The PDK used here is IHP SG13G2 with a modified .lib file: the timing, capacitance and power values were changed, while the .lef, .gds and wire RC files are unchanged. All results below are for the modified .lib, and differ from what the original PDK gives.

<file path="config.mk">
export PLATFORM = ihp-sg13g2
export DESIGN_NAME = io_bridge
export DESIGN_NICKNAME = d
export VERILOG_FILES = /design/src/rtl/io_bridge.sv
export SDC_FILE = /design/constraint.sdc
export NUM_CORES = 1
export LEC_CHECK = 0
export BUFFER_PORTS_ARGS = -buffer_cell sg13g2_buf_2
export CORE_MARGIN = 20
export CORE_UTILIZATION = 45
export DETAILED_ROUTE_END_ITERATION = 16
export LIB_FILES = /design/modified/sg13g2_stdcell_typ_1p20V_25C.lib
export PLACE_DENSITY = 0.65
export SETUP_SLACK_MARGIN = 0.15
export SLEW_MARGIN = 20
export SYNTH_ARGS = -nofsm -noshare
export SYNTH_HDL_FRONTEND = slang
export SYNTH_SLANG_ARGS = --single-unit
export TNS_END_PERCENT = 10
</file>
<file path="constraint.sdc">
create_clock -name clk -period 1.65 [get_ports clk]
set_clock_uncertainty 0.15 [all_clocks]
set_input_delay 0.33 -clock clk [delete_from_list [all_inputs] [get_ports clk]]
set_output_delay 0.33 -clock clk [all_outputs]
set_load 0.005 [all_outputs]
</file>
<file path="src/rtl/io_bridge.sv">
// io_bridge: RX FIFO and one-entry TX holding register between pins and the CPU I/O ports.
// Optional sticky error flags are compiled in with IO_BRIDGE_ERR_EN.
module io_bridge #(
   parameter int DEPTH  = 4,
   parameter int ADDR_W = 2
) (
   input  logic              clk,
   input  logic              rst,
   input  logic [7:0]        ext_in_data,
   input  logic              ext_in_valid,
   output logic              ext_in_ready,
   output logic [7:0]        cpu_in_data,
   input  logic              cpu_in_rd,
   input  logic [7:0]        cpu_out_data,
   input  logic              cpu_out_we,
   output logic [7:0]        ext_out_data,
   output logic              ext_out_valid,
   input  logic              ext_out_ready,
   output logic [ADDR_W:0]   rx_count,
   output logic [1:0]        err,
   input  logic              err_clr
);
   typedef enum logic {IDLE, BUSY} tx_state_t;
   logic [7:0]        mem [DEPTH];
   logic [ADDR_W-1:0] wptr, rptr;
   logic [ADDR_W:0]   count;
   tx_state_t         state;
   logic              full, empty, push, pop;
   assign full          = count == (ADDR_W+1)'(DEPTH);
   assign empty         = count == '0;
   assign push          = ext_in_valid && !full;
   assign pop           = cpu_in_rd && !empty;
   assign ext_in_ready  = !full;
   assign cpu_in_data   = empty ? 8'h00 : mem[rptr];
   assign rx_count      = count;
   assign ext_out_valid = state == BUSY;
   // Storage is not reset; an empty count already masks stale entries.
   always_ff @(posedge clk)
      if (push) mem[wptr] <= ext_in_data;
   always_ff @(posedge clk or negedge rst)
      if (!rst) begin
         wptr  <= '0;
         rptr  <= '0;
         count <= '0;
      end else begin
         if (push) wptr <= wptr + ADDR_W'(1);
         if (pop) rptr <= rptr + ADDR_W'(1);
         count <= count + (ADDR_W+1)'(push) - (ADDR_W+1)'(pop);
      end
   // A write is taken when idle or when the held byte leaves on the same edge.
   always_ff @(posedge clk or negedge rst)
      if (!rst) begin
         state        <= IDLE;
         ext_out_data <= 8'h00;
      end else if (cpu_out_we && (state == IDLE || ext_out_ready)) begin
         state        <= BUSY;
         ext_out_data <= cpu_out_data;
      end else if (ext_out_ready) begin
         state <= IDLE;
      end
`ifdef IO_BRIDGE_ERR_EN
   logic [1:0] err_q, err_set;
   assign err_set = {state == BUSY && !ext_out_ready && cpu_out_we, cpu_in_rd && empty};
   assign err     = err_q;
   always_ff @(posedge clk or negedge rst)
      if (!rst) err_q <= 2'b00;
      else err_q <= (err_clr ? 2'b00 : err_q) | err_set;
`else
   logic unused_err_clr;
   assign unused_err_clr = err_clr;
   assign err            = 2'b00;
`endif
endmodule

</file>
<file path="ihp-sg13g2_excerpts/config.mk">
# Excerpt of ihp-sg13g2/config.mk
# A value set with ?= is a default, which the design's own settings replace.
export DONT_USE_CELLS += \
sg13g2_lgcp_1 \
sg13g2_sighold \
sg13g2_slgcp_1 \
sg13g2_dfrbp_2
export IO_PLACER_V ?= Metal2
export IO_PLACER_H ?= Metal3
export CORE_MARGIN ?= 17.5
export PLACE_DENSITY ?= 0.65
export MIN_ROUTING_LAYER    ?= Metal2
export MAX_ROUTING_LAYER    ?= Metal5
</file>
<file path="ihp-sg13g2_excerpts/tech.lef">
# Excerpt of ihp-sg13g2/lef/sg13g2_tech.lef
LAYER Metal1
  TYPE ROUTING ;
  DIRECTION HORIZONTAL ;
  PITCH 0.42 ;
  WIDTH 0.16 ;
END Metal1
LAYER Metal2
  TYPE ROUTING ;
  DIRECTION VERTICAL ;
  PITCH 0.48 ;
  WIDTH 0.20 ;
END Metal2
LAYER Metal3
  TYPE ROUTING ;
  DIRECTION HORIZONTAL ;
  PITCH 0.42 ;
  WIDTH 0.20 ;
END Metal3
LAYER Metal4
  TYPE ROUTING ;
  DIRECTION VERTICAL ;
  PITCH 0.48 ;
  WIDTH 0.20 ;
END Metal4
LAYER Metal5
  TYPE ROUTING ;
  DIRECTION HORIZONTAL ;
  PITCH 0.42 ;
  WIDTH 0.20 ;
END Metal5
# Excerpt of ihp-sg13g2/lef/sg13g2_stdcell.lef
SITE CoreSite
  CLASS CORE ;
  SIZE 0.48 BY 3.78 ;
END CoreSite
</file>
<file path="ihp-sg13g2_excerpts/setRC.tcl">
# Excerpt of ihp-sg13g2/setRC.tcl
# Resistance in kohm and capacitance in pF, per um of wire. Final timing uses extracted values instead.
set_layer_rc -layer Metal2 -resistance 2.53519E-03 -capacitance 1.69121E-04
set_layer_rc -layer Metal3 -resistance 1.54329E-03 -capacitance 1.82832E-04
set_layer_rc -layer Metal4 -resistance 6.31424E-04 -capacitance 1.66454E-04
set_layer_rc -layer Metal5 -resistance 6.84051E-04 -capacitance 8.57431E-05
set_wire_rc -signal -resistance 2.07259E-03 -capacitance 1.73072E-04
set_wire_rc -clock -resistance 2.48603E-03 -capacitance 1.44812E-04
</file>
<file path="ihp-sg13g2_excerpts/modified/cells.lib">
/* modified .lib (not the original values) */
/* Excerpt of the modified library that the flow read. It holds, for a selection of cell families,
   the type with the most total area after synthesis (run 1). It also covers part of the worst setup
   path after layout (run 1). Delay tables are given for some arcs of that path, cut to the rows and
   columns near its slews and loads. Where several tables fit an arc's edges, the slowest sets its
   delay; tables that set no delay on this path are left out. Further tables are examples, with
   their first few index points only. Other cells, attributes and tables are omitted. */
/* /design/modified/sg13g2_stdcell_typ_1p20V_25C.lib (modified) */
library (sg13g2_stdcell_typ_1p20V_25C) {
  delay_model : table_lookup;
  capacitive_load_unit (1,pf);
  leakage_power_unit : "1pW";
  time_unit : "1ns";
  voltage_unit : "1V";
  nom_voltage : 1.2;
  power_lut_template (POWER_7x7ds1) {
    variable_1 : input_transition_time;
    variable_2 : total_output_net_capacitance;
  }
  lu_table_template (TIMING_DELAY_7x7ds1) {
    variable_1 : input_net_transition;
    variable_2 : total_output_net_capacitance;
  }
  power_lut_template (passive_POWER_7x1ds1) {
    variable_1 : input_transition_time;
  }
  cell (sg13g2_a21oi_2) {
    area : 14.5152;
    cell_leakage_power : 139.657;
    pin (Y) {
      direction : "output";
      function : "!((A1*A2)+B1)";
      timing () {
        related_pin : "A1";
        timing_sense : negative_unate;
        timing_type : combinational;
        cell_rise (TIMING_DELAY_7x7ds1) {
          index_1 ("0.0186, 0.0966");
          index_2 ("0.001, 0.0468, 0.078");
          values ( \
            "0.0337245, 0.141031, 0.212512", \
            "0.0531653, 0.166605, 0.23845" \
          );
        }
      }
    }
    pin (A1) {
      direction : "input";
      capacitance : 0.00691752;
    }
    pin (A2) {
      direction : "input";
      capacitance : 0.00723553;
    }
    pin (B1) {
      direction : "input";
      capacitance : 0.00671173;
    }
  }
  cell (sg13g2_and2_1) {
    area : 9.072;
    cell_leakage_power : 129.353;
    pin (X) {
      direction : "output";
      function : "(A*B)";
      timing () {
        related_pin : "A";
        timing_sense : positive_unate;
        timing_type : combinational;
        cell_rise (TIMING_DELAY_7x7ds1) {
          index_1 ("0.0186, 0.0966");
          index_2 ("0.001, 0.0234");
          values ( \
            "0.0716013, 0.145889", \
            "0.106366, 0.181705" \
          );
        }
      }
    }
    pin (A) {
      direction : "input";
      capacitance : 0.00266969;
    }
    pin (B) {
      direction : "input";
      capacitance : 0.00266293;
    }
  }
  cell (sg13g2_buf_2) {
    area : 9.072;
    pin (X) {
      direction : "output";
      function : "A";
      timing () {
        related_pin : "A";
        timing_sense : positive_unate;
        timing_type : combinational;
        cell_rise (TIMING_DELAY_7x7ds1) {
          index_1 ("0.174, 0.3294");
          index_2 ("0.0468, 0.078, 0.1296");
          values ( \
            "0.148535, 0.182686, 0.238838", \
            "0.179179, 0.212775, 0.2686" \
          );
        }
        cell_fall (TIMING_DELAY_7x7ds1) {
          index_1 ("0.0186, 0.0966");
          index_2 ("0.001, 0.0468");
          values ( \
            "0.0476172, 0.095603", \
            "0.0759164, 0.124916" \
          );
        }
      }
    }
    pin (A) {
      direction : "input";
      capacitance : 0.00277642;
    }
  }
  cell (sg13g2_buf_8) {
    area : 23.5872;
    cell_leakage_power : 782.74;
    pin (X) {
      direction : "output";
      function : "A";
    }
    pin (A) {
      direction : "input";
      capacitance : 0.00907973;
    }
  }
  cell (sg13g2_dfrbpq_1) {
    area : 48.9888;
    cell_leakage_power : 387.992;
    pin (Q) {
      direction : "output";
      function : "IQ";
      timing () {
        related_pin : "CLK";
        timing_sense : non_unate;
        timing_type : rising_edge;
        cell_rise (TIMING_DELAY_7x7ds1) {
          index_1 ("0.0186, 0.0966");
          index_2 ("0.039, 0.0648, 0.108");
          values ( \
            "0.188059, 0.239087, 0.323962", \
            "0.215225, 0.265999, 0.35093" \
          );
        }
      }
    }
    pin (CLK) {
      direction : "input";
      capacitance : 0.00332362;
      internal_power () {
        rise_power (passive_POWER_7x1ds1) {
          index_1 ("0.0186, 0.0966");
          values ( \
            "0.00751182, 0.00724914" \
          );
        }
      }
    }
    pin (D) {
      direction : "input";
      capacitance : 0.00170354;
    }
    pin (RESET_B) {
      direction : "input";
      capacitance : 0.00610399;
    }
    ff (IQ,IQN) {
      clear : "RESET_B'";
      clocked_on : "CLK";
      next_state : "D";
    }
  }
  cell (sg13g2_inv_1) {
    area : 5.4432;
    cell_leakage_power : 52.2927;
    pin (Y) {
      direction : "output";
      function : "!(A)";
      timing () {
        related_pin : "A";
        timing_sense : negative_unate;
        timing_type : combinational;
        cell_rise (TIMING_DELAY_7x7ds1) {
          index_1 ("0.0186, 0.0966");
          index_2 ("0.001, 0.0234");
          values ( \
            "0.0150122, 0.0619747", \
            "0.0290784, 0.0929867" \
          );
        }
      }
    }
    pin (A) {
      direction : "input";
      capacitance : 0.00289612;
    }
  }
  cell (sg13g2_mux2_1) {
    area : 18.144;
    cell_leakage_power : 206.925;
    pin (X) {
      direction : "output";
      function : "(!S*A0)+(S*A1)";
      internal_power () {
        related_pin : "S";
        rise_power (POWER_7x7ds1) {
          index_1 ("0.0186, 0.0966, 0.174");
          index_2 ("0.001, 0.0234, 0.039");
          values ( \
            "0.0102568, 0.0106868, 0.0107179", \
            "0.0101535, 0.0105618, 0.0106278", \
            "0.0101183, 0.0104465, 0.0105162" \
          );
        }
      }
    }
    pin (A0) {
      direction : "input";
      capacitance : 0.00314202;
    }
    pin (A1) {
      direction : "input";
      capacitance : 0.00325961;
    }
    pin (S) {
      direction : "input";
      capacitance : 0.00570685;
    }
  }
  cell (sg13g2_mux4_1) {
    area : 38.1024;
    pin (X) {
      direction : "output";
      function : "(A0*(!S0*!S1))+(A1*(S0*!S1))+(A2*(!S0*S1))+(A3*(S0*S1))";
      timing () {
        related_pin : "S0";
        timing_sense : negative_unate;
        timing_type : combinational;
        when : "(A2 * !A3 * S1)";
        cell_fall (TIMING_DELAY_7x7ds1) {
          index_1 ("0.0186, 0.0966, 0.174");
          index_2 ("0.001, 0.0234");
          values ( \
            "0.157816, 0.223381", \
            "0.189887, 0.255337", \
            "0.210345, 0.275724" \
          );
        }
      }
    }
    pin (A0) {
      direction : "input";
      capacitance : 0.00314411;
    }
    pin (A1) {
      direction : "input";
      capacitance : 0.00311851;
    }
    pin (A2) {
      direction : "input";
      capacitance : 0.00314259;
    }
    pin (A3) {
      direction : "input";
      capacitance : 0.00321238;
    }
    pin (S0) {
      direction : "input";
      capacitance : 0.00932112;
    }
    pin (S1) {
      direction : "input";
      capacitance : 0.0056704;
    }
  }
  cell (sg13g2_nand2b_1) {
    area : 9.072;
    cell_leakage_power : 87.4602;
    pin (Y) {
      direction : "output";
      function : "!(!A_N*B)";
      timing () {
        related_pin : "A_N";
        timing_sense : positive_unate;
        timing_type : combinational;
        cell_rise (TIMING_DELAY_7x7ds1) {
          index_1 ("0.0186, 0.0966");
          index_2 ("0.001, 0.0234, 0.039");
          values ( \
            "0.0630288, 0.142251, 0.194912", \
            "0.103384, 0.183297, 0.236184" \
          );
        }
      }
    }
    pin (A_N) {
      direction : "input";
      capacitance : 0.00186101;
    }
    pin (B) {
      direction : "input";
      capacitance : 0.00251106;
    }
  }
  cell (sg13g2_nor2b_1) {
    area : 9.072;
    cell_leakage_power : 109.417;
    pin (Y) {
      direction : "output";
      function : "!(A+!B_N)";
      timing () {
        related_pin : "B_N";
        timing_sense : positive_unate;
        timing_type : combinational;
        cell_fall (TIMING_DELAY_7x7ds1) {
          index_1 ("0.0186, 0.0966");
          index_2 ("0.001, 0.0234, 0.039");
          values ( \
            "0.0424287, 0.0813017, 0.106499", \
            "0.0664731, 0.106196, 0.13145" \
          );
        }
      }
      internal_power () {
        related_pin : "B_N";
        rise_power (POWER_7x7ds1) {
          index_1 ("0.0186, 0.0966, 0.174");
          index_2 ("0.001, 0.0234");
          values ( \
            "0.00279414, 0.00290125", \
            "0.00273034, 0.00286744", \
            "0.00270898, 0.00283491" \
          );
        }
      }
    }
    pin (A) {
      direction : "input";
      capacitance : 0.00301118;
    }
    pin (B_N) {
      direction : "input";
      capacitance : 0.00233391;
    }
  }
  cell (sg13g2_o21ai_1) {
    area : 9.072;
    cell_leakage_power : 79.7832;
    pin (Y) {
      direction : "output";
      function : "!((A1+A2)*B1)";
      timing () {
        related_pin : "A1";
        timing_sense : negative_unate;
        timing_type : combinational;
        cell_rise (TIMING_DELAY_7x7ds1) {
          index_1 ("0.0186, 0.0966");
          index_2 ("0.001, 0.0234, 0.039");
          values ( \
            "0.0601573, 0.201264, 0.297886", \
            "0.0858135, 0.230429, 0.327305" \
          );
        }
      }
    }
    pin (A1) {
      direction : "input";
      capacitance : 0.00414701;
    }
    pin (A2) {
      direction : "input";
      capacitance : 0.00410894;
    }
    pin (B1) {
      direction : "input";
      capacitance : 0.00394784;
    }
  }
  cell (sg13g2_tiehi) {
    area : 7.2576;
    cell_leakage_power : 36.001;
    pin (L_HI) {
      direction : "output";
      function : "1";
    }
  }
  cell (sg13g2_xnor2_1) {
    area : 14.5152;
    cell_leakage_power : 198.662;
    pin (Y) {
      direction : "output";
      function : "!(A^B)";
      timing () {
        related_pin : "A";
        timing_sense : non_unate;
        timing_type : combinational;
        cell_rise (TIMING_DELAY_7x7ds1) {
          index_1 ("0.0186, 0.0966, 0.174");
          index_2 ("0.001, 0.0234");
          values ( \
            "0.0576599, 0.1976", \
            "0.0868541, 0.231698", \
            "0.10499, 0.261149" \
          );
        }
      }
    }
    pin (A) {
      direction : "input";
      capacitance : 0.00517205;
    }
    pin (B) {
      direction : "input";
      capacitance : 0.00468125;
    }
  }
}
</file>
# results with the modified .lib
# Word-level counts from Yosys, hierarchy flattened
# Memory sizes are Yosys's and may differ from the RTL's.
# Cells that the tools add are included.
dict set report totals {
  in_bits 23
  memories 1
  out_inout_bits 23
  word_cells 25
  ram_bits 32
  register_bits 16
}
dict set report classes {
  n_bitwise 1
  reduce_logical 8
  n_mux 5
  eq_ne 1
  addsub 4
}
# memory words width read_ports rd_ports_with_merged_regs write_ports line
set memory_table {}
lappend memory_table {mem 4 8 1 0 1 24} ;# logic [7:0] mem [DEPTH];
# op n
set op_table {}
lappend op_table {{8-bit two-way mux} 1}
lappend op_table {{2-bit by 1-bit adder with 2-bit output, second input constant} 2}
lappend op_table {{1-bit two-way mux} 4}
lappend op_table {{3-bit by 1-bit adder with 3-bit output} 1}
lappend op_table {{3-bit == test, second input constant} 1}
lappend op_table {{1-bit logical AND} 3}
lappend op_table {{3-bit zero test} 1}
lappend op_table {{3-bit by 1-bit subtractor with 3-bit output} 1}
lappend op_table {{1-bit zero test} 2}
lappend op_table {{2-bit nonzero test} 1}
lappend op_table {{1-bit logical OR} 1}
lappend op_table {{1-bit NOT} 1}

# Depth between registers and ports, before layout
# Gate-level depths: netlist (run 1).
dict set report logic_depth {
  word_depth 5
  ltp_mapped 6
  mapped_depth_nobuf 4
}

# Worst setup path after synthesis (run 1)
# No wires, ideal clock.
dict set report synth_path {
  kind {input to register}
  startpoint {input port ext_in_valid}
  endpoint {memory mem[3][0]}
  t_required_ns 1.415
  setup_slack_ns 0.612
  arrival_ns 0.803
  n_path_buf 2
  path_stages 6
  path_cell_list {buf_8 nand2_2 a21oi_2 and2_1 buf_4 mux2_1}
}
dict set report synth_between {
  elab_chain_cells 3
}
# item line
set synth_lines {}
lappend synth_lines {{from (decl)} 10} ;# input logic ext_in_valid,
lappend synth_lines {{1-bit logical AND} 31} ;# assign push = ext_in_valid && !full;
lappend synth_lines {{1-bit two-way mux} 39} ;# if (push) mem[wptr] <= ext_in_data;
lappend synth_lines {{1-bit two-way mux (not written as such)} 39}
lappend synth_lines {{to (decl)} 24}
# Every way passes these cells.

# Final worst setup path (run 1)
dict set report layout_path {
  startpoint {register rptr[0]}
  endpoint {output port cpu_in_data[7]}
}
dict set report layout_between {
  elab_chain_cells 2
}
# item line
set layout_lines {}
lappend layout_lines {{from (decl)} 25} ;# logic [ADDR_W-1:0] wptr, rptr;
lappend layout_lines {{from (signal assigned)} 47} ;# if (pop) rptr <= rptr + ADDR_W'(1);
lappend layout_lines {{memory read 4 x 8 bit} -}
lappend layout_lines {{8-bit two-way mux} 34} ;# assign cpu_in_data = empty ? 8'h00 : mem[rptr];
lappend layout_lines {{to (decl)} 12} ;# output logic [7:0] cpu_in_data,
# Every way passes these cells.

# Use of the excerpt's cells after synthesis (run 1)
# cell_type n area_um2
set synth_cell_usage {}
lappend synth_cell_usage {dfrbpq_1 48 2351.5}
lappend synth_cell_usage {mux2_1 41 743.9}
lappend synth_cell_usage {mux4_1 8 304.8}
lappend synth_cell_usage {nor2b_1 11 99.8}
lappend synth_cell_usage {buf_8 3 70.8}
lappend synth_cell_usage {xnor2_1 4 58.1}
lappend synth_cell_usage {nand2b_1 4 36.3}
lappend synth_cell_usage {and2_1 2 18.1}
lappend synth_cell_usage {buf_2 2 18.1}
lappend synth_cell_usage {o21ai_1 2 18.1}
lappend synth_cell_usage {a21oi_2 1 14.5}
lappend synth_cell_usage {tiehi 1 7.3}
lappend synth_cell_usage {inv_1 1 5.4}
lappend synth_cell_usage {{types not in the excerpt (16)} 31 308.4}
lappend synth_cell_usage {{all cells} 159 4055.2}

# Slew, load and delay along the final worst setup path (run 1)
# With extracted wires. A load is pins plus wire; the timer also models wire resistance, so a delay can differ from the table's value at that load.
dict set report layout_path_start {
  kind {register to output}
  launch_clk_at_ns 0.1764
}
# cell_type pins edges wire_delay_in_ns in_slew_ns fanout output_load_pF arc_delay_ns out_arrival_ns
set layout_arcs {}
lappend layout_arcs {dfrbpq_1 {CLK to Q} {rise to rise} 0.0000 0.0371 5 0.0658 0.2464 0.4228}
lappend layout_arcs {buf_2 {A to X} {rise to rise} 0.0003 0.1917 6 0.0687 0.1753 0.5984}
lappend layout_arcs {mux4_1 {S0 to X} {rise to fall} 0.0008 0.1146 1 0.0041 0.2036 0.8029}
lappend layout_arcs {nor2b_1 {B_N to Y} {fall to fall} 0.0000 0.0336 1 0.0091 0.0610 0.8640}
lappend layout_arcs {buf_2 {A to X} {fall to fall} 0.0001 0.0351 1 0.0088 0.0618 0.9258}
dict set report layout_capture {
  arrival_ns 0.9259
  t_required_ns 1.1700
  setup_slack_ns 0.2441
}

# results with the modified .lib
==> metrics.md, run 1 <==
| Metric | Value |
|---|---|
| Status | completed |
| RSZ-0062 raised after global routing | no |
| Worst slew pin tran | roughly 700 ps |
| Post-synthesis compound-gate area fraction | under 10% |
| Post-layout util | 54.9% |
| Final hold slack | between 80 and 90 ps |
| Worst path most repeated cell | buf_2 |
| Post-CTS Setup Bufs | 0 |
| Leakage | roughly 180 nW |
| Number of top-level pins | 46 |
| Reg-to-reg endpoint | mem[0][1]$_DFFE_PP_ |
| Hold Fails Final Rpt | 0 |
| Port-buffer cells | 42 |
| Register Area | between 2000 and 2500 um2 |
| GR Util All Layers | 5.32% |
| Clock Latency Late Sink | approximately 180 ps |
| Drt via density | roughly 5.6 |
| Metal2 WL | ~3700 um |
| Final net count | 265 |
| Crit Path Class | flop to output pin |
| CTS root buf | buf_4 |
| Proportion of layout cells with a drive suffix above 1 | 23.8% |
| Sequential Power Share | between 50% and 60% |
| Slowest-stage cell, CP | dfrbpq_1 |
| Post-CTS resize count | 0 |
| Worst-case clock buffer depth | 2 |
| Max-fanout violation count | 0 |
| Combinational Power Share | between 30% and 40% |
| Metal4 WL post-DR | just over 70 um |
| Worst reg-to-reg path cell count | 4 |
| # rows | 24 |
| RD Place Congestion | roughly 0.48 |
| Slowest stage delay, CP | about 250 ps |
| Min-Delay Path Class | flop to flop |
| Starting DRT DRC Count | 77 |
| Fmax | 711 MHz |
| Die Y | 135 um |
| 1st-pass router iterations | 4 |
| Share of the synthesized area in the top cell type | 58.0% |
| Final setup TNS | 0 ps |
| Critical Path RT | between 1000 and 1500 ps |
| Critical path endpoint category | output pin |
| Mux share of post-synthesis cell area | 25.9% |
| Area leader, netlist | dfrbpq_1 |
| Post-CTS Hold Buffers | 0 |
| Dpl cell area | around 4600 um2 |
| Ranking of synthesized cells by area | dfrbpq_1 58%, mux2_1 18%, mux4_1 7.5% |
| Pint | roughly 0.0025 W |
| Synthesized flop and latch total | 48 |
| TAP cells | 0 |
| Final period util | 85.2% |
| R2r startpoint | rx_count[0]$_DFF_PN0_ |
| Largest net degree at the start of global routing | 9 |
| Routed Antenna Nets | 0 |
| Slew Limit Headroom | a little under three quarters |
| First-pass GRT wire length | between 10000 and 15000 um |
| Post-synthesis cell count | 159 |
| Worst VDD drop | between 6 and 7 mV |
| R2R Setup Slk | about 300 ps |
| Detail Placement HPWL | around 5300 um |
| Switch Pwr | just under 0.001 W |
| Grt ovf | 0 |
| Clock power share | 12.4% |
| Initial antenna violation count | 0 |
| Post-layout min period | 1410 ps |
| Start point of the critical path | rptr[0]$_DFFE_PN0P_ |
| Final instance area | ~4700 um2 |
| Syn Area/Cell | 25.5 um2 |
| Crit path cell chain | buf_2, mux4_1, nor2b_1, buf_2 |
| Metal3 routed WL | 3010 um |
| CTS Buf Count | 9 |
| Mapped cell area | 4060 um2 |
| Pwr/cell area | between 700 and 800 nW/um2 |
| H-tree depth | 3 |
| # diodes | 0 |
| Crit Path Max Fanout | 6 |
| WL final | roughly 6800 um |
| Warnings from Yosys | 1 |
| Final setup viols | 0 |
| Largest family of logic cells by synthesized area | multiplexers |
| Starting Density | between 40% and 50% |
| Yosys cell types | 29 |
| Routed wire length per instance | around 28 um |
| Vias in the first global route | around 1500 |
| Sw frac | between 20% and 30% |
| # fillers | roughly 470 |
| Clk slew on worst S/H paths | 40 ps |
| Stages on worst setup path | 4 |
| Post-layout total power | approximately 0.0035 W |
| End point of the critical path | cpu_in_data[7] |
| Core area | 8580 um2 |
| Buf/Inv on CP | 2 |
| Die X | 135 um |
| # DRC | 0 |
| CP delay by family, top | flip-flops |
| Crit path arrival time | approximately 930 ps |
| Vias post-DR | 1352 |
| CTS tree | built |
| Area Growth Syn to Fin | 16.2% |
| Seq/Total Area, Yosys | roughly 58% |
| Slew Viols, Final | 0 |
| Die area | 18200 um2 |
| Hold path depth | 1 |
| Multi-input gate area in the final layout | ~1500 um2 |
| Worst Setup Start Kind | flop |
| TritonCTS Sinks | 48 |
| Max-capacitance violation count | 0 |
| Post-synthesis xor/xnor area fraction | between 1.5 and 2% |
| Simple-gate share of the synthesized area | ~8.5% |
-- how the worst min path moves through the flow --
| stage | start | to | slack (ps) |
|---|---|---|---|
| 3_3_place_gp | mem[2][1]$_DFFE_PP_ | mem[2][1]$_DFFE_PP_ | 80 |
| 3_5_place_dp | ext_out_data[7]$_DFFE_PN0P_ | ext_out_data[7]$_DFFE_PN0P_ | 80 |
| 5_1_grt | ext_out_data[0]$_DFFE_PN0P_ | ext_out_data[0]$_DFFE_PN0P_ | 90 |
| 4_1_cts | mem[1][6]$_DFFE_PP_ | mem[1][6]$_DFFE_PP_ | 90 |
| 2_1_floorplan | wptr[1]$_DFFE_PN0P_ | wptr[1]$_DFFE_PN0P_ | 70 |
| 6_report | mem[1][6]$_DFFE_PP_ | mem[1][6]$_DFFE_PP_ | 90 |
-- worst register-to-register path, stage by stage (launching register included) --
cell and delay, ps:
dfrbpq_1 190, nor2_2 50, nand2_2 60, nand3_1 590, mux2_1 220
-- cell usage after synthesis --
cell,n
nor3_1,3
mux4_1,8
nand3b_1,1
nand2b_1,4
nand2_2,2
nor2b_1,11
a21o_1,1
tielo,1
buf_8,3
nor2_2,1
xnor2_1,4
xor2_1,1
nand2_1,3
a21oi_2,1
and2_1,2
dfrbpq_1,48
o21ai_1,2
buf_2,2
mux2_1,41
nor2_1,5
buf_1,4
and4_1,1
nor3_2,1
inv_1,1
nand3_1,2
and3_1,1
buf_4,3
tiehi,1
a21oi_1,1
-- cell usage in the layout, fill, tap and decap left out, types with 2 or more instances in the layout --
| master | count |
|---|---|
| nand2_1 | 3 |
| nor2_1 | 5 |
| xnor2_1 | 4 |
| tiehi | 32 |
| dfrbpq_1 | 48 |
| buf_4 | 9 |
| nand3_1 | 2 |
| nor2b_1 | 11 |
| and2_1 | 2 |
| o21ai_1 | 2 |
| nand2_2 | 2 |
| mux4_1 | 8 |
| mux2_1 | 41 |
| nand2b_1 | 4 |
| tielo | 2 |
| buf_1 | 9 |
| nor3_1 | 3 |
| buf_2 | 43 |
-- routing by layer --
metal	global-route usage, %	up-vias	part of all wire, %
Metal5	0	-	0
Metal4	0	0	1.0
Metal3	8.15	12	45
Metal2	13.9	608	54
Metal1	-	732	-
-- area by class of cell --
cell class	count	area share [%]
flip-flops and latches	48	49.9
inverters	1	0.116
repair buffers	52	9.66
clock buffers	9	2.77
tie cells	34	5.24
multi-input cells	96	32.3
-- power by group through the flow --
stage	sequential (W)	clock (W)	combinational (W)
floorplan	0.00170	0	0.00101
global placement	0.00177	0	0.00128
detailed placement	0.00180	0	0.00130
CTS	0.00179	0.000451	0.00131
global route	0.00182	0.000489	0.00140
finish	0.00178	0.000436	0.00129
-- per-stage QoR --
stage	setup WS, ps	instances
global route	195	240
CTS	232	240
detailed placement	192	231
global placement	173	231
finish	244	240
floorplan	612	191
-- flip-flops by register name, summed over array words and instances, names as in the netlist --
signal	cells
mem	32
rx_count	3
ext_out_valid	1
wptr	2
ext_out_data	8
rptr	2
-- cells by family (layout without fill, tap and decap cells) --
logic type / after synthesis / after routing
multiplexers: 49 / 49
flip-flops: 48 / 48
AND/OR/NAND/NOR: 37 / 37
buffers and inverters: 13 / 62
AO/OA/AOI/OAI: 5 / 5
XOR/XNOR: 5 / 5
other: 2 / 34
Power figures use the tool's default switching activity.
==> run 2, diff against run 1 <==
HOLD_SLACK_MARGIN = 0.02   (was unset)
clock period = 1.8 ns   (was 1.65 ns; I/O delays follow)
# results with the modified .lib
==> metrics.md, run 2 (synthesis results as in run 1) <==
| Metric | Value |
|---|---|
| Worst slew pin tran | 784 ps (was 719 ps) |
| RD Place Congestion | 0.482 (was 0.483) |
| Slew Limit Headroom | 68.7% (was 71.3%) |
| Worst VDD drop | 3.77 mV (was 6.36 mV) |
| Final setup viols | 0 (unchanged) |
| Routed wire length per instance | 28.3 um (was 28.2 um) |
| Reg with most FFs | mem (unchanged) |
| TritonCTS Sinks | 48 (unchanged) |
| Number of top-level pins | 46 (unchanged) |
| RSZ-0062 raised after global routing | no (unchanged) |
| Switch Pwr | 0.000891 W (was 0.000973 W) |
| Combinational Power Share | 36.6% (was 36.7%) |
| Starting DRT DRC Count | 85 (was 77) |
| Hold_sp | mem[0][4]$_DFFE_PP_ (was mem[1][6]$_DFFE_PP_) |
| Worst-case clock buffer depth | 2 (unchanged) |
| Metal2 WL | 3770 um (was 3680 um) |
| Max-fanout violation count | 0 (unchanged) |
| Metal4 WL post-DR | 61 um (was 71 um) |
| Die area | 18200 um2 (unchanged) |
| Detail Placement HPWL | 5250 um (about the same) |
| Crit path arrival time | 920 ps (was 930 ps) |
| Crit Path Max Fanout | 6 (unchanged) |
| Leakage | 182 nW (was 180 nW) |
| Starting Density | 47.3% (unchanged) |
| TAP cells | 0 (unchanged) |
| Clock Latency Late Sink | 180 ps (about the same) |
| Proportion of layout cells with a drive suffix above 1 | 23.8% (unchanged) |
| Vias in the first global route | 1428 (was 1492) |
| Start point of the critical path | rptr[0]$_DFFE_PN0P_ (unchanged) |
| Post-CTS Setup Bufs | 0 (unchanged) |
| Post-layout min period | 1430 ps |
| # DRC | 0 (unchanged) |
| # fillers | 447 (was 465) |
| Min-Delay Path Class | flop to flop (unchanged) |
| Critical path endpoint category | output pin (unchanged) |
| CTS Buf Count | 9 (unchanged) |
| Area Growth Syn to Fin | 16.2% (unchanged) |
| Critical Path RT | 1290 ps (was 1170 ps) |
| Final setup TNS | 0 ps (unchanged) |
| Vias post-DR | 1315 (was 1352) |
| Die Y | 135 um (unchanged) |
| Post-CTS resize count | 0 (unchanged) |
| Drt via density | 5.48 (was 5.63) |
| Post-layout total power | 0.00321 W (was 0.00350 W) |
| Sequential Power Share | 50.9% (was 50.8%) |
| Most common cell after layout, fill and taps aside | dfrbpq_1 (unchanged) |
| Fmax | roughly 700 MHz |
| Pint | 0.00232 W (was 0.00253 W) |
| Die X | 135 um (unchanged) |
| Initial antenna violation count | 0 (unchanged) |
| Max reg flops | 32 (unchanged) |
| First-pass GRT wire length | 10300 um (was 10200 um) |
| Final net count | 265 (unchanged) |
| Final period util | about four fifths |
| Crit Path Class | flop to output pin (unchanged) |
| H-tree depth | 3 (unchanged) |
| Pwr/cell area | 682 nW/um2 (was 744 nW/um2) |
| # rows | 24 (unchanged) |
| Core area | 8580 um2 (unchanged) |
| 1st-pass router iterations | 4 (unchanged) |
| CTS tree | built (unchanged) |
| Clk slew on worst S/H paths | 40 ps (about the same) |
| Clock power share | 12.5% (was 12.4%) |
| Post-CTS Hold Buffers | 0 (unchanged) |
| Largest net degree at the start of global routing | 9 (unchanged) |
| # diodes | 0 (unchanged) |
| Commonest cells after routing, fill and taps aside | 48 x dfrbpq_1, 43 x buf_2, 41 x mux2_1 (unchanged) |
| Hold Fails Final Rpt | 0 (unchanged) |
| WL final | 6800 um (was 6760 um) |
| Port-buffer cells | 42 (unchanged) |
| Status | completed (unchanged) |
| Metal3 routed WL | 2960 um (was 3010 um) |
| Worst Setup Start Kind | flop (unchanged) |
| Sw frac | 27.7% (was 27.8%) |
| R2r startpoint | rx_count[0]$_DFF_PN0_ (unchanged) |
| Slew Viols, Final | 0 (unchanged) |
| Routed Antenna Nets | 0 (unchanged) |
| CTS root buf | buf_4 (unchanged) |
| GR Util All Layers | 5.45% (was 5.32%) |
| Max-capacitance violation count | 0 (unchanged) |
| Grt ovf | 0 (unchanged) |
[run 2: power by group through the flow]
| stage | Clock (W) | Combinational, W | Sequential [W] |
|---|---|---|---|
| after detailed placement | 0 | 0.00119 | 0.00166 |
| final | 0.000401 | 0.00118 | 0.00163 |
| after global routing | 0.000453 | 0.00128 | 0.00168 |
| after floorplan | 0 | 0.000923 | 0.00155 |
| after global placement | 0 | 0.00117 | 0.00162 |
| after CTS | 0.000410 | 0.00120 | 0.00165 |
[run 2: final timing paths]
path / endpoint / slack [ps] / cells past startpoint
setup reg to reg: mem[0][7]$_DFFE_PP_ / 410 / 4
setup / recovery: cpu_in_data[7] / 370 / 4
max in group asynchronous: ext_out_data[5]$_DFFE_PN0P_ / 1120 / 2
hold / removal: mem[0][4]$_DFFE_PP_ / 80 / 1
hold reg to reg: mem[0][4]$_DFFE_PP_ / 80 / 1
min in group asynchronous: ext_out_data[6]$_DFFE_PN0P_ / 160 / 1
[run 2: per-stage QoR]
step                      worst slack [ps]  instance area, um2  utilization, %  std cells  hold slack (ps)
final                                  373                4710            54.9        240             84.3
after global routing                   301                4710            54.9        240             92.5
after CTS                              356                4710            54.9        240             86.5
after detailed placement               277                4580            53.4        231             79.1
after global placement                 315                4580            53.4        231             77.7
after floorplan                        732                4290               -        191             68.2
[run 2: area by class of cell]
type	count	area [um2]	share of cell area, %
inverter	1	5.44	0.116
multi-input combinational	96	1520	32.3
timing repair buffer	52	455	9.66
tie	34	247	5.24
clock buffer	9	131	2.77
sequential	48	2350	49.9
[run 2: per-layer routing]
layer   vias to the layer above  track usage [%]  part of all wire, %
Metal5                        -                0                    0
Metal4                        0                0                 0.90
Metal3                       12             8.22                   44
Metal2                      573             14.3                   56
Metal1                      730                -                    -
[run 2: critical path: stages, from the launching register on]
cell and delay (ps):
dfrbpq_1 250, buf_2 170, mux4_1 200, nor2b_1 60, buf_2 60
